--- config.mk ---
export PLATFORM = asap7
export DESIGN_NAME = mult_seq_param
export DESIGN_NICKNAME = d
export VERILOG_FILES = /design/src/rtl/mult_pkg.sv /design/src/rtl/mult_seq_datapath.sv /design/src/rtl/mult_seq_param.sv
export SDC_FILE = /design/constraint.sdc
export NUM_CORES = 1
export LEC_CHECK = 0
export ABC_AREA = 1
export BUFFER_PORTS_ARGS = -buffer_cell BUFx2_ASAP7_75t_R
export CORE_MARGIN = 1
export CORE_UTILIZATION = 40
export CORNER = TC
export DETAILED_ROUTE_END_ITERATION = 10
export GPL_TIMING_DRIVEN = 0
export PLACE_DENSITY_LB_ADDON = 0.15
export SETUP_SLACK_MARGIN = 2.0
export SLEW_MARGIN = 0
export SYNTH_ARGS = -nofsm -noshare
export SYNTH_HDL_FRONTEND = slang
export SYNTH_SLANG_ARGS = --single-unit
--- constraint.sdc ---
# times in ps, capacitances in fF
create_clock -name clk -period 740 [get_ports clk]
set_clock_uncertainty 15 [all_clocks]
set_input_delay 74 -clock clk [delete_from_list [all_inputs] [get_ports clk]]
set_output_delay 74 -clock clk [all_outputs]
set_load 3 [all_outputs]
--- src/rtl/mult_pkg.sv ---
// ---------------------------------------------------------------------------
// mult_pkg
// Shared definitions for the parametrised sequential multiplier:
//   - STATE_W       : width of the controller state register (2)
//   - DEFAULT_WIDTH : default operand width (8)
//   - state_t       : controller states WAIT=0, CALC=1, DONE=2 (3 is illegal)
// Optional feature macro used by the design files: MULT_SIGNED_EN
// ---------------------------------------------------------------------------
package mult_pkg;

    localparam int STATE_W       = 2;
    localparam int DEFAULT_WIDTH = 8;

    typedef enum logic [STATE_W-1:0] {
        WAIT = 2'd0,
        CALC = 2'd1,
        DONE = 2'd2
    } state_t;

endpackage

--- src/rtl/mult_seq_datapath.sv ---
// ---------------------------------------------------------------------------
// mult_seq_datapath
// Register datapath of the repeated-addition multiplier.
//   A (WIDTH)   : addend, loaded with the larger operand magnitude
//   B (WIDTH)   : down-counter, loaded with the smaller magnitude
//   M (2*WIDTH) : accumulator / product
// Ports:
//   clk      in   rising-edge clock
//   reset    in   asynchronous active-low reset
//   load     in   accept operands: load A/B with compare/swap, clear M
//   step     in   one iteration: M += A, B -= 1
//   finish   in   last CALC cycle (B==0); applies sign fix-up if enabled
//   a_in     in   multiplicand (WIDTH)
//   b_in     in   multiplier (WIDTH)
//   b_zero   out  B == 0
//   m_o      out  accumulator M (2*WIDTH)
// Macro MULT_SIGNED_EN: two's complement operands, magnitudes iterated and
// the product negated on the final CALC edge when the signs differ.
// ---------------------------------------------------------------------------
module mult_seq_datapath
    import mult_pkg::*;
#(
    parameter int WIDTH = DEFAULT_WIDTH
) (
    input  logic               clk,
    input  logic               reset,
    input  logic               load,
    input  logic               step,
    input  logic               finish,
    input  logic [WIDTH-1:0]   a_in,
    input  logic [WIDTH-1:0]   b_in,
    output logic               b_zero,
    output logic [2*WIDTH-1:0] m_o
);

    logic [WIDTH-1:0]   a_q, a_d;
    logic [WIDTH-1:0]   b_q, b_d;
    logic [2*WIDTH-1:0] m_q, m_d;
    logic [WIDTH-1:0]   mag_a, mag_b;
    logic               swap;

`ifdef MULT_SIGNED_EN
    logic neg_q, neg_d;

    // The most negative value negates to itself; read unsigned, that is
    // exactly its magnitude 2^(WIDTH-1).
    assign mag_a = a_in[WIDTH-1] ? -a_in : a_in;
    assign mag_b = b_in[WIDTH-1] ? -b_in : b_in;
`else
    assign mag_a = a_in;
    assign mag_b = b_in;
`endif

    // Smaller magnitude becomes the iteration count; ties keep a_in in A.
    assign swap   = (mag_b > mag_a);
    assign b_zero = (b_q == '0);
    assign m_o    = m_q;

    always_comb begin
        a_d = a_q;
        b_d = b_q;
        m_d = m_q;
`ifdef MULT_SIGNED_EN
        neg_d = neg_q;
`endif
        if (load) begin
            a_d = swap ? mag_b : mag_a;
            b_d = swap ? mag_a : mag_b;
            m_d = '0;
`ifdef MULT_SIGNED_EN
            neg_d = a_in[WIDTH-1] ^ b_in[WIDTH-1];
`endif
        end else if (step) begin
            m_d = m_q + {{WIDTH{1'b0}}, a_q};
            b_d = b_q - {{(WIDTH-1){1'b0}}, 1'b1};
        end else if (finish) begin
`ifdef MULT_SIGNED_EN
            if (neg_q) begin
                m_d = -m_q;
            end
`endif
        end
    end

    always_ff @(posedge clk or negedge reset) begin
        if (!reset) begin
            a_q <= '0;
            b_q <= '0;
            m_q <= '0;
`ifdef MULT_SIGNED_EN
            neg_q <= 1'b0;
`endif
        end else begin
            a_q <= a_d;
            b_q <= b_d;
            m_q <= m_d;
`ifdef MULT_SIGNED_EN
            neg_q <= neg_d;
`endif
        end
    end

endmodule

--- src/rtl/mult_seq_param.sv ---
// ---------------------------------------------------------------------------
// mult_seq_param
// Parametrised sequential multiplier (repeated addition) with an
// input-accept handshake and a result handshake. Holds the WAIT/CALC/DONE
// controller; arithmetic lives in mult_seq_datapath.
// Ports:
//   clk              in   rising-edge clock
//   reset            in   asynchronous active-low reset
//   input_available  in   operands valid on a_in/b_in
//   input_ready      out  high in WAIT
//   a_in             in   multiplicand (WIDTH)
//   b_in             in   multiplier (WIDTH)
//   result_rdy       out  high in DONE, result valid
//   result_taken     in   consumer took the result (sampled in DONE only)
//   result           out  product register M (2*WIDTH)
//   busy             out  high in CALC
// Macro MULT_SIGNED_EN: enables signed (two's complement) operation.
// ---------------------------------------------------------------------------
module mult_seq_param
    import mult_pkg::*;
#(
    parameter int WIDTH = DEFAULT_WIDTH
) (
    input  logic               clk,
    input  logic               reset,
    input  logic               input_available,
    output logic               input_ready,
    input  logic [WIDTH-1:0]   a_in,
    input  logic [WIDTH-1:0]   b_in,
    output logic               result_rdy,
    input  logic               result_taken,
    output logic [2*WIDTH-1:0] result,
    output logic               busy
);

    state_t state_q, state_d;
    logic   load, step, finish, b_zero;

    always_ff @(posedge clk or negedge reset) begin
        if (!reset) begin
            state_q <= WAIT;
        end else begin
            state_q <= state_d;
        end
    end

    always_comb begin
        state_d     = state_q;
        input_ready = 1'b0;
        result_rdy  = 1'b0;
        busy        = 1'b0;
        load        = 1'b0;
        step        = 1'b0;
        finish      = 1'b0;
        case (state_q)
            WAIT: begin
                input_ready = 1'b1;
                if (input_available) begin
                    load    = 1'b1;
                    state_d = CALC;
                end
            end
            CALC: begin
                busy = 1'b1;
                if (b_zero) begin
                    finish  = 1'b1;
                    state_d = DONE;
                end else begin
                    step = 1'b1;
                end
            end
            DONE: begin
                result_rdy = 1'b1;
                if (result_taken) begin
                    state_d = WAIT;
                end
            end
            // Encoding 3 is unreachable; recover to WAIT on the next edge.
            default: state_d = WAIT;
        endcase
    end

    mult_seq_datapath #(
        .WIDTH (WIDTH)
    ) u_datapath (
        .clk    (clk),
        .reset  (reset),
        .load   (load),
        .step   (step),
        .finish (finish),
        .a_in   (a_in),
        .b_in   (b_in),
        .b_zero (b_zero),
        .m_o    (result)
    );

endmodule

==> results of run 1 <==
==> flip-flops by register name, indices dropped and copies added (netlist names) <==
name            cells
u_datapath.a_q      8
state_q             2
u_datapath.m_o     16
u_datapath.b_q      8
==> per-stage QoR <==
step | util, % | hold WS, ps | setup slack, ps | instance area [um2] | power, uW
5_1_grt | 47.14 | 19.39 | 362.4 | 55.81 | 103.8
6_report | 47.14 | 22.24 | 382.4 | 55.81 | 99.37
3_5_place_dp | 46.38 | 51.91 | 385.9 | 54.91 | 60.25
2_1_floorplan | - | 37.84 | 403.8 | 50.02 | 55.19
3_3_place_gp | 46.38 | 51.44 | 388.6 | 54.91 | 60.08
4_1_cts | 47.14 | 20.39 | 382.4 | 55.81 | 100.8
==> final timing paths <==
path | from | cells past startpoint | end | slack, ps
setup / recovery | u_datapath.a_q[0]$_DFFE_PN0P_ | 11 | u_datapath.m_o[9]$_DFFE_PN0P_ | 382
hold / removal | result_taken | 3 | state_q[1]$_DFFE_PN0P_ | 22
setup reg to reg | u_datapath.a_q[0]$_DFFE_PN0P_ | 11 | u_datapath.m_o[9]$_DFFE_PN0P_ | 382
hold reg to reg | u_datapath.m_o[7]$_DFFE_PN0P_ | 1 | u_datapath.m_o[7]$_DFFE_PN0P_ | 51
max in group asynchronous | reset | 1 | u_datapath.m_o[1]$_DFFE_PN0P_ | 649
min in group asynchronous | reset | 1 | u_datapath.b_q[7]$_DFFE_PN0P_ | 24
==> kinds of logic (layout without fill, tap and decap cells) <==
| kind of cell | after synthesis | count (layout) | share of synthesized area, % |
|---|---|---|---|
| and+or+nand+nor | 157 | 157 | 31.78 |
| AOI/OAI and AO/OA | 106 | 106 | 24.82 |
| buffers and inverters | 75 | 118 | 8.373 |
| DFF | 34 | 34 | 26.53 |
| xor gates and xnor gates | 24 | 24 | 7.983 |
| adders and majority gates | 1 | 1 | 0.4202 |
| other | 1 | 34 | 0.09004 |
==> synth_stat cells (all sizes together) <==
library cell	number
OAI22	8
AO21	23
OR3	1
DFFASRHQN	34
NAND3	8
XOR2	16
NOR3	7
TIEHI	1
AO22	3
NOR2	64
AND2	12
AOI22	3
OR2	1
BUF	12
XNOR2	8
NAND2	59
FA	1
AOI211	1
AOI21	18
INV	63
OA21	7
AO32	1
OAI21	42
AND3	5
==> worst register-to-register path, stage by stage (launching register included) <==
cell,delay (ps)
DFFASRHQNx1,79
NOR2x1,34
FAx1,30
INVx1,25
NAND3x1,29
NAND2x1,26
AOI21x1,29
INVx1,17
NAND2x1,19
NOR2x1,21
NOR2x1,18
NOR2x1,12
==> routing by layer <==
metal | up-vias | routed length (um) | global-route usage [%]
M3 | 104 | 439 | 14.32
M5 | 0 | 20 | 1.804
M2 | 1817 | 349 | 15.41
M6 | 0 | 0 | 0
M7 | - | 0 | 0
M4 | 18 | 55 | 1.819
M1 | 1371 | - | -
==> cell type report <==
| type | count | area, um2 |
|---|---|---|
| Clock inverter | 2 | 0.1895 |
| Tap cell | 80 | 2.333 |
| Fill cell | 686 | 62.58 |
| Inverter | 63 | 2.945 |
| Tie cell | 34 | 1.487 |
| Multi-Input combinational cell | 288 | 31.58 |
| Clock buffer | 6 | 0.7144 |
| Timing Repair Buffer | 35 | 2.552 |
| Sequential cell | 34 | 12.89 |
| Buffer | 12 | 1.123 |
==> cells in the final DEF (no fill, tap or decap) <==
| cell type | instances |
|---|---|
| NOR2x2 | 1 |
| AND3x1 | 5 |
| NAND3x2 | 1 |
| INVx1 | 55 |
| AOI211x1 | 1 |
| AO32x1 | 1 |
| AO21x1 | 23 |
| DFFASRHQNx1 | 34 |
| OA21x2 | 7 |
| INVx4 | 2 |
| NAND2x2 | 5 |
| NOR3x1 | 6 |
| NAND3x1 | 7 |
| OAI22x1 | 8 |
| BUFx3 | 4 |
| AND2x2 | 12 |
| OR2x2 | 1 |
| BUFx10 | 1 |
| XOR2x1 | 1 |
| BUFx12f | 1 |
| NOR3x2 | 1 |
| AOI22x1 | 3 |
| AO22x2 | 3 |
| FAx1 | 1 |
| TIEHIx1 | 34 |
| XOR2x2 | 15 |
| BUFx4 | 5 |
| BUFx2 | 42 |
| XNOR2x1 | 1 |
| AOI21x1 | 18 |
| INVx2 | 6 |
| NOR2x1 | 63 |
| OAI21x1 | 42 |
| XNOR2x2 | 7 |
| NAND2x1 | 54 |
| INVx5 | 2 |
| OR3x1 | 1 |
==> power groups by stage <==
stage | registers [uW] | clock network (uW) | logic [uW]
global placement | 39.9 | 0 | 20.2
detailed placement | 39.9 | 0 | 20.3
global route | 38.6 | 43.7 | 21.5
finish | 38.7 | 40.6 | 20.1
CTS | 38.7 | 41.7 | 20.4
floorplan | 39.9 | 0 | 15.3
==> impl_metrics.env, run 1 <==
export IMPL_status="finished, final reports clean"
export IMPL_postSynthCellCount=398
export IMPL_ys_seq_area_share_pct=26.53
export IMPL_ant_nets=0
export IMPL_cts_root_buf="BUFx4"
export IMPL_cts_buffers=5
export IMPL_cpPeakStageDelay_ps=79
export IMPL_grt_pass1_wl_um=1487
export IMPL_htree_levels=2
export IMPL_port_buffers=35
export IMPL_clock_latency_ps=56
export IMPL_pwr_share_comb_pct=20.2
export IMPL_first_pass_iters=3
export IMPL_clk_pin_slew_ps=23
export IMPL_wirelength_um=866
export IMPL_wl_per_cell_um=1.563
export IMPL_critical_path_class="register to register"
export IMPL_post_cts_setup_buffers=0
export IMPL_timing_worst_slew_pin_value_ps=158.6
export IMPL_drv_slew=0
export IMPL_period_minus_slack_ps=357.6
export IMPL_syn2layout_area_growth_pct=14.88
export IMPL_path_max_fanout=4
export IMPL_dieArea_um2=169.5
export IMPL_finalSetupViolations=0
export IMPL_synth_top_cells_by_area="DFFASRHQNx1, NOR2x1, OAI21x1"
export IMPL_route_detailed_drc=0
export IMPL_avgSynthCellArea_um2=0.1221
export IMPL_seqPwrFrac_pct=38.9
export IMPL_grt_usage_pct=6.860
export IMPL_dp_cells=546
export IMPL_dp_hpwl_um=719.7
export IMPL_vias=3310
export IMPL_crit_path_cell_trace="NOR2x1 > FAx1 > INVx1 > NAND3x1 > NAND2x1 > AOI21x1 > INVx1 > NAND2x1 > NOR2x1 > NOR2x1 > NOR2x1"
export IMPL_totalNegativeSetupSlack_ps=0
export IMPL_rsz0062_at_grt="false"
export IMPL_dieWidth_um=13.02
export IMPL_overflow=0
export IMPL_cts_tree="done"
export IMPL_fmax_mhz=2796
export IMPL_critical_path_most_common_cell="NOR2x1"
export IMPL_path_buf_inv=2
export IMPL_relSlewSlack_pct=50.45
export IMPL_arrival_ps=395
export IMPL_gp_congestion=0.5080
export IMPL_n_antenna_cell=0
export IMPL_switching_power_uw=34.69
export IMPL_cpMaxStageDelayCell="DFFASRHQNx1"
export IMPL_hold_violations=0
export IMPL_power_density_nw_per_um2=1780
export IMPL_cap_viol_max_count=0
export IMPL_final_cells=554
export IMPL_cts_sinks=34
export IMPL_hp_class="input port to register"
export IMPL_synth_warnings=1
export IMPL_vias_per_cell=5.975
export IMPL_cp_start_kind="register"
export IMPL_cp_required_ps=777
export IMPL_final_nets=494
export IMPL_synth_top_cell_by_area="DFFASRHQNx1"
export IMPL_p_clk_share_pct=40.8
export IMPL_io_pins=39
export IMPL_start_util_pct=41.03
export IMPL_hold_buffers=0
export IMPL_power_leakage_uw=0.05043
export IMPL_grt_max_degree=35
export IMPL_clockBufferDepth=2
export IMPL_period_share_pct=48.33
export IMPL_drive_gt1_share_pct=24.47
export IMPL_synth_top_area_share_pct=26.53
export IMPL_syn_cell_area_um2=48.58
export IMPL_p_int_uw=64.63
export IMPL_rows=40
export IMPL_die_h_um=13.02
export IMPL_synth_distinct_cells=35
export IMPL_grt_pass1_vias=3229
export IMPL_post_cts_resized=0
export IMPL_drtIter0Drc=68
export IMPL_core_area_um2=118.4
export IMPL_ir_worst_vdd_v=0.0009594
export IMPL_critPathCaptureType="register"
export IMPL_crit_family="simple AND/OR/NAND/NOR gates"
export IMPL_synth_seq_cells=34
export IMPL_swShare_pct=34.91
(Power assumes the default switching activity.)
==> run 2, diff against run 1 <==
Clock period 740 ps to 350 ps, I/O delays scaled along.
==> run 2 against run 1 <==
Net effect: sequential power up 110%; clock power up 110%; utilization up 1.7 points; critical path depth up 1; cell count up 4.2%; register-to-register slack worse by 360 ps; total power up 110%; cell area up 3.6%; die area unchanged; hold slack worse by 22 ps; first-iteration DRC count down 31%.
==> impl_metrics.env, run 2 (synthesized netlist as in run 1, its figures left out) <==
export IMPL_status="finished, final reports clean"
export IMPL_final_common_cell="NOR2x1"
export IMPL_crit_path_cell_trace="BUFx2 > INVx2 > FAx1 > INVx1 > NAND3x1 > NAND2x2 > AOI21x1 > INVx1 > NAND2x1 > NOR2x1 > NOR2x1 > NOR2x1"
export IMPL_vias_per_cell=5.846
export IMPL_fill_cells=699
export IMPL_dieArea_um2=169.5
export IMPL_rr_worst_depth=12
export IMPL_fmax_mhz=3055
export IMPL_rows=40
export IMPL_regToRegSetupSlack_ps=23
export IMPL_path_max_fanout=5
export IMPL_clk_pin_slew_ps=23
export IMPL_arrival_ps=352
export IMPL_cpMaxStageDelayCell="DFFASRHQNx1"
export IMPL_grt_pass1_vias=3294
export IMPL_dp_hpwl_um=719.7
export IMPL_power_density_nw_per_um2=3670
export IMPL_clockBufferDepth=2
export IMPL_core_area_um2=118.4
export IMPL_n_antenna_cell=0
export IMPL_period_minus_slack_ps=327.4
export IMPL_final_cells=577
export IMPL_wl_per_cell_um=1.536
export IMPL_cap_viol_max_count=0
export IMPL_cpPeakStageDelay_ps=57
export IMPL_die_h_um=13.02
export IMPL_drtIter0Drc=47
export IMPL_wirelength_um=886
export IMPL_clock_latency_ps=56
export IMPL_route_detailed_drc=0
export IMPL_timing_worst_slew_pin_value_ps=156.5
export IMPL_cts_root_buf="BUFx4"
export IMPL_rr_endpoint="u_datapath.m_o[9]$_DFFE_PN0P_"
export IMPL_dieWidth_um=13.02
export IMPL_totalNegativeSetupSlack_ps=0
export IMPL_final_nets=517
export IMPL_critical_path_class="register to register"
export IMPL_ir_worst_vdd_v=0.002047
export IMPL_power_leakage_uw=0.05407
export IMPL_rsz0062_at_grt="false"
export IMPL_grt_pass1_wl_um=1515
export IMPL_first_pass_iters=2
export IMPL_syn2layout_area_growth_pct=19.00
export IMPL_cp_required_ps=375
export IMPL_io_pins=39
export IMPL_cts_tree="done"
export IMPL_htree_levels=2
export IMPL_finalSetupViolations=0
export IMPL_vias=3373
export IMPL_hp_class="input port to async pin"
export IMPL_cts_buffers=5
export IMPL_dp_cells=546
export IMPL_start_util_pct=41.03
export IMPL_relSlewSlack_pct=51.10
export IMPL_path_depth=12
export IMPL_grt_max_degree=35
export IMPL_drive_gt1_share_pct=28.57
export IMPL_largest_reg_flops=16
export IMPL_overflow=0
export IMPL_crit_family="simple AND/OR/NAND/NOR gates"
export IMPL_hold_ws_ps=0.3781
export IMPL_ant_nets=0
export IMPL_period_share_pct=93.53
export IMPL_critPathCaptureType="register"
export IMPL_seqCellArea_um2=12.89
export IMPL_cp_start_kind="register"
export IMPL_gp_congestion=0.5080
export IMPL_multi_input_comb_area_um2=31.64
export IMPL_critical_path_most_common_cell="NOR2x1"
export IMPL_layout_common_cells="NOR2x1, BUFx2, INVx1, NAND2x1, OAI21x1"
export IMPL_port_buffers=35
export IMPL_path_buf_inv=4
export IMPL_drv_slew=0
export IMPL_grt_usage_pct=6.977
export IMPL_cts_sinks=34
export IMPL_power_uw=212.2
export IMPL_r2r_start="u_datapath.a_q[1]$_DFFE_PN0P_"
export IMPL_hold_violations=0
==> run 2: cell types whose count changed in the layout (fill, tap and decap cells not counted), sizes merged <==
cell | previous run | this run
BUF | 53 | 76
==> run 2: worst max path at each step <==
| stage | start | endpoint | slack (ps) |
|---|---|---|---|
| after floorplan | u_datapath.m_o[1]$_DFFE_PN0P_ | u_datapath.m_o[8]$_DFFE_PN0P_ | 14 |
| after global placement | u_datapath.a_q[0]$_DFFE_PN0P_ | u_datapath.m_o[8]$_DFFE_PN0P_ | -1 |
| after detailed placement | u_datapath.a_q[0]$_DFFE_PN0P_ | u_datapath.m_o[8]$_DFFE_PN0P_ | -4 |
| after CTS | u_datapath.a_q[1]$_DFFE_PN0P_ | u_datapath.m_o[9]$_DFFE_PN0P_ | 5 |
| after global routing | u_datapath.a_q[1]$_DFFE_PN0P_ | u_datapath.m_o[9]$_DFFE_PN0P_ | 7 |
| final | u_datapath.a_q[1]$_DFFE_PN0P_ | u_datapath.m_o[9]$_DFFE_PN0P_ | 23 |
==> run 2: power breakdown <==
group | internal, uW | switching [uW] | total [uW]
sequential | 81.8 | 0 | 81.8
combinational | 15.4 | 29.0 | 44.4
clock | 40.9 | 45.1 | 86.0
total | 138 | 74.1 | 212
==> run 2: through the flow <==
stage | instance area [um2] | worst slack [ps] | utilization, %
global route | 57.81 | 6.527 | 48.83
detailed placement | 54.91 | -3.811 | 46.38
finish | 57.81 | 22.65 | 48.83
floorplan | 50.02 | 13.75 | -
global placement | 54.91 | -1.412 | 46.38
CTS | 57.08 | 5.440 | 48.21
==> run 2: cell type report <==
type,instances,share of cell area [%]
tie cells,34,2.573
clock buffers,6,1.236
flip-flops and latches,34,22.30
clock inverters,2,0.3279
repair buffers,58,7.718
multi-input cells,288,54.73
well taps,80,4.035
plain buffers,12,1.942
inverters,63,5.145
==> run 2: metal layers <==
layer | global-route usage [%] | wire (um) | vias to the layer above
M1 | - | - | 1417
M2 | 15.50 | 356 | 1839
M3 | 14.78 | 457 | 97
M4 | 1.795 | 51 | 20
M5 | 1.804 | 20 | 0
M6 | 0 | 0 | 0
M7 | 0 | 0 | -
==> run 2: repair_timing <==
action / in CTS / in global routing
hold buffers: 15 / 0
endpoints found under the setup margin: 3 / 6
hold endpoints to repair: 42 / 0
setup buffers: 2 / 6
gates resized for setup: 0 / 3
pin swaps: 1 / 4
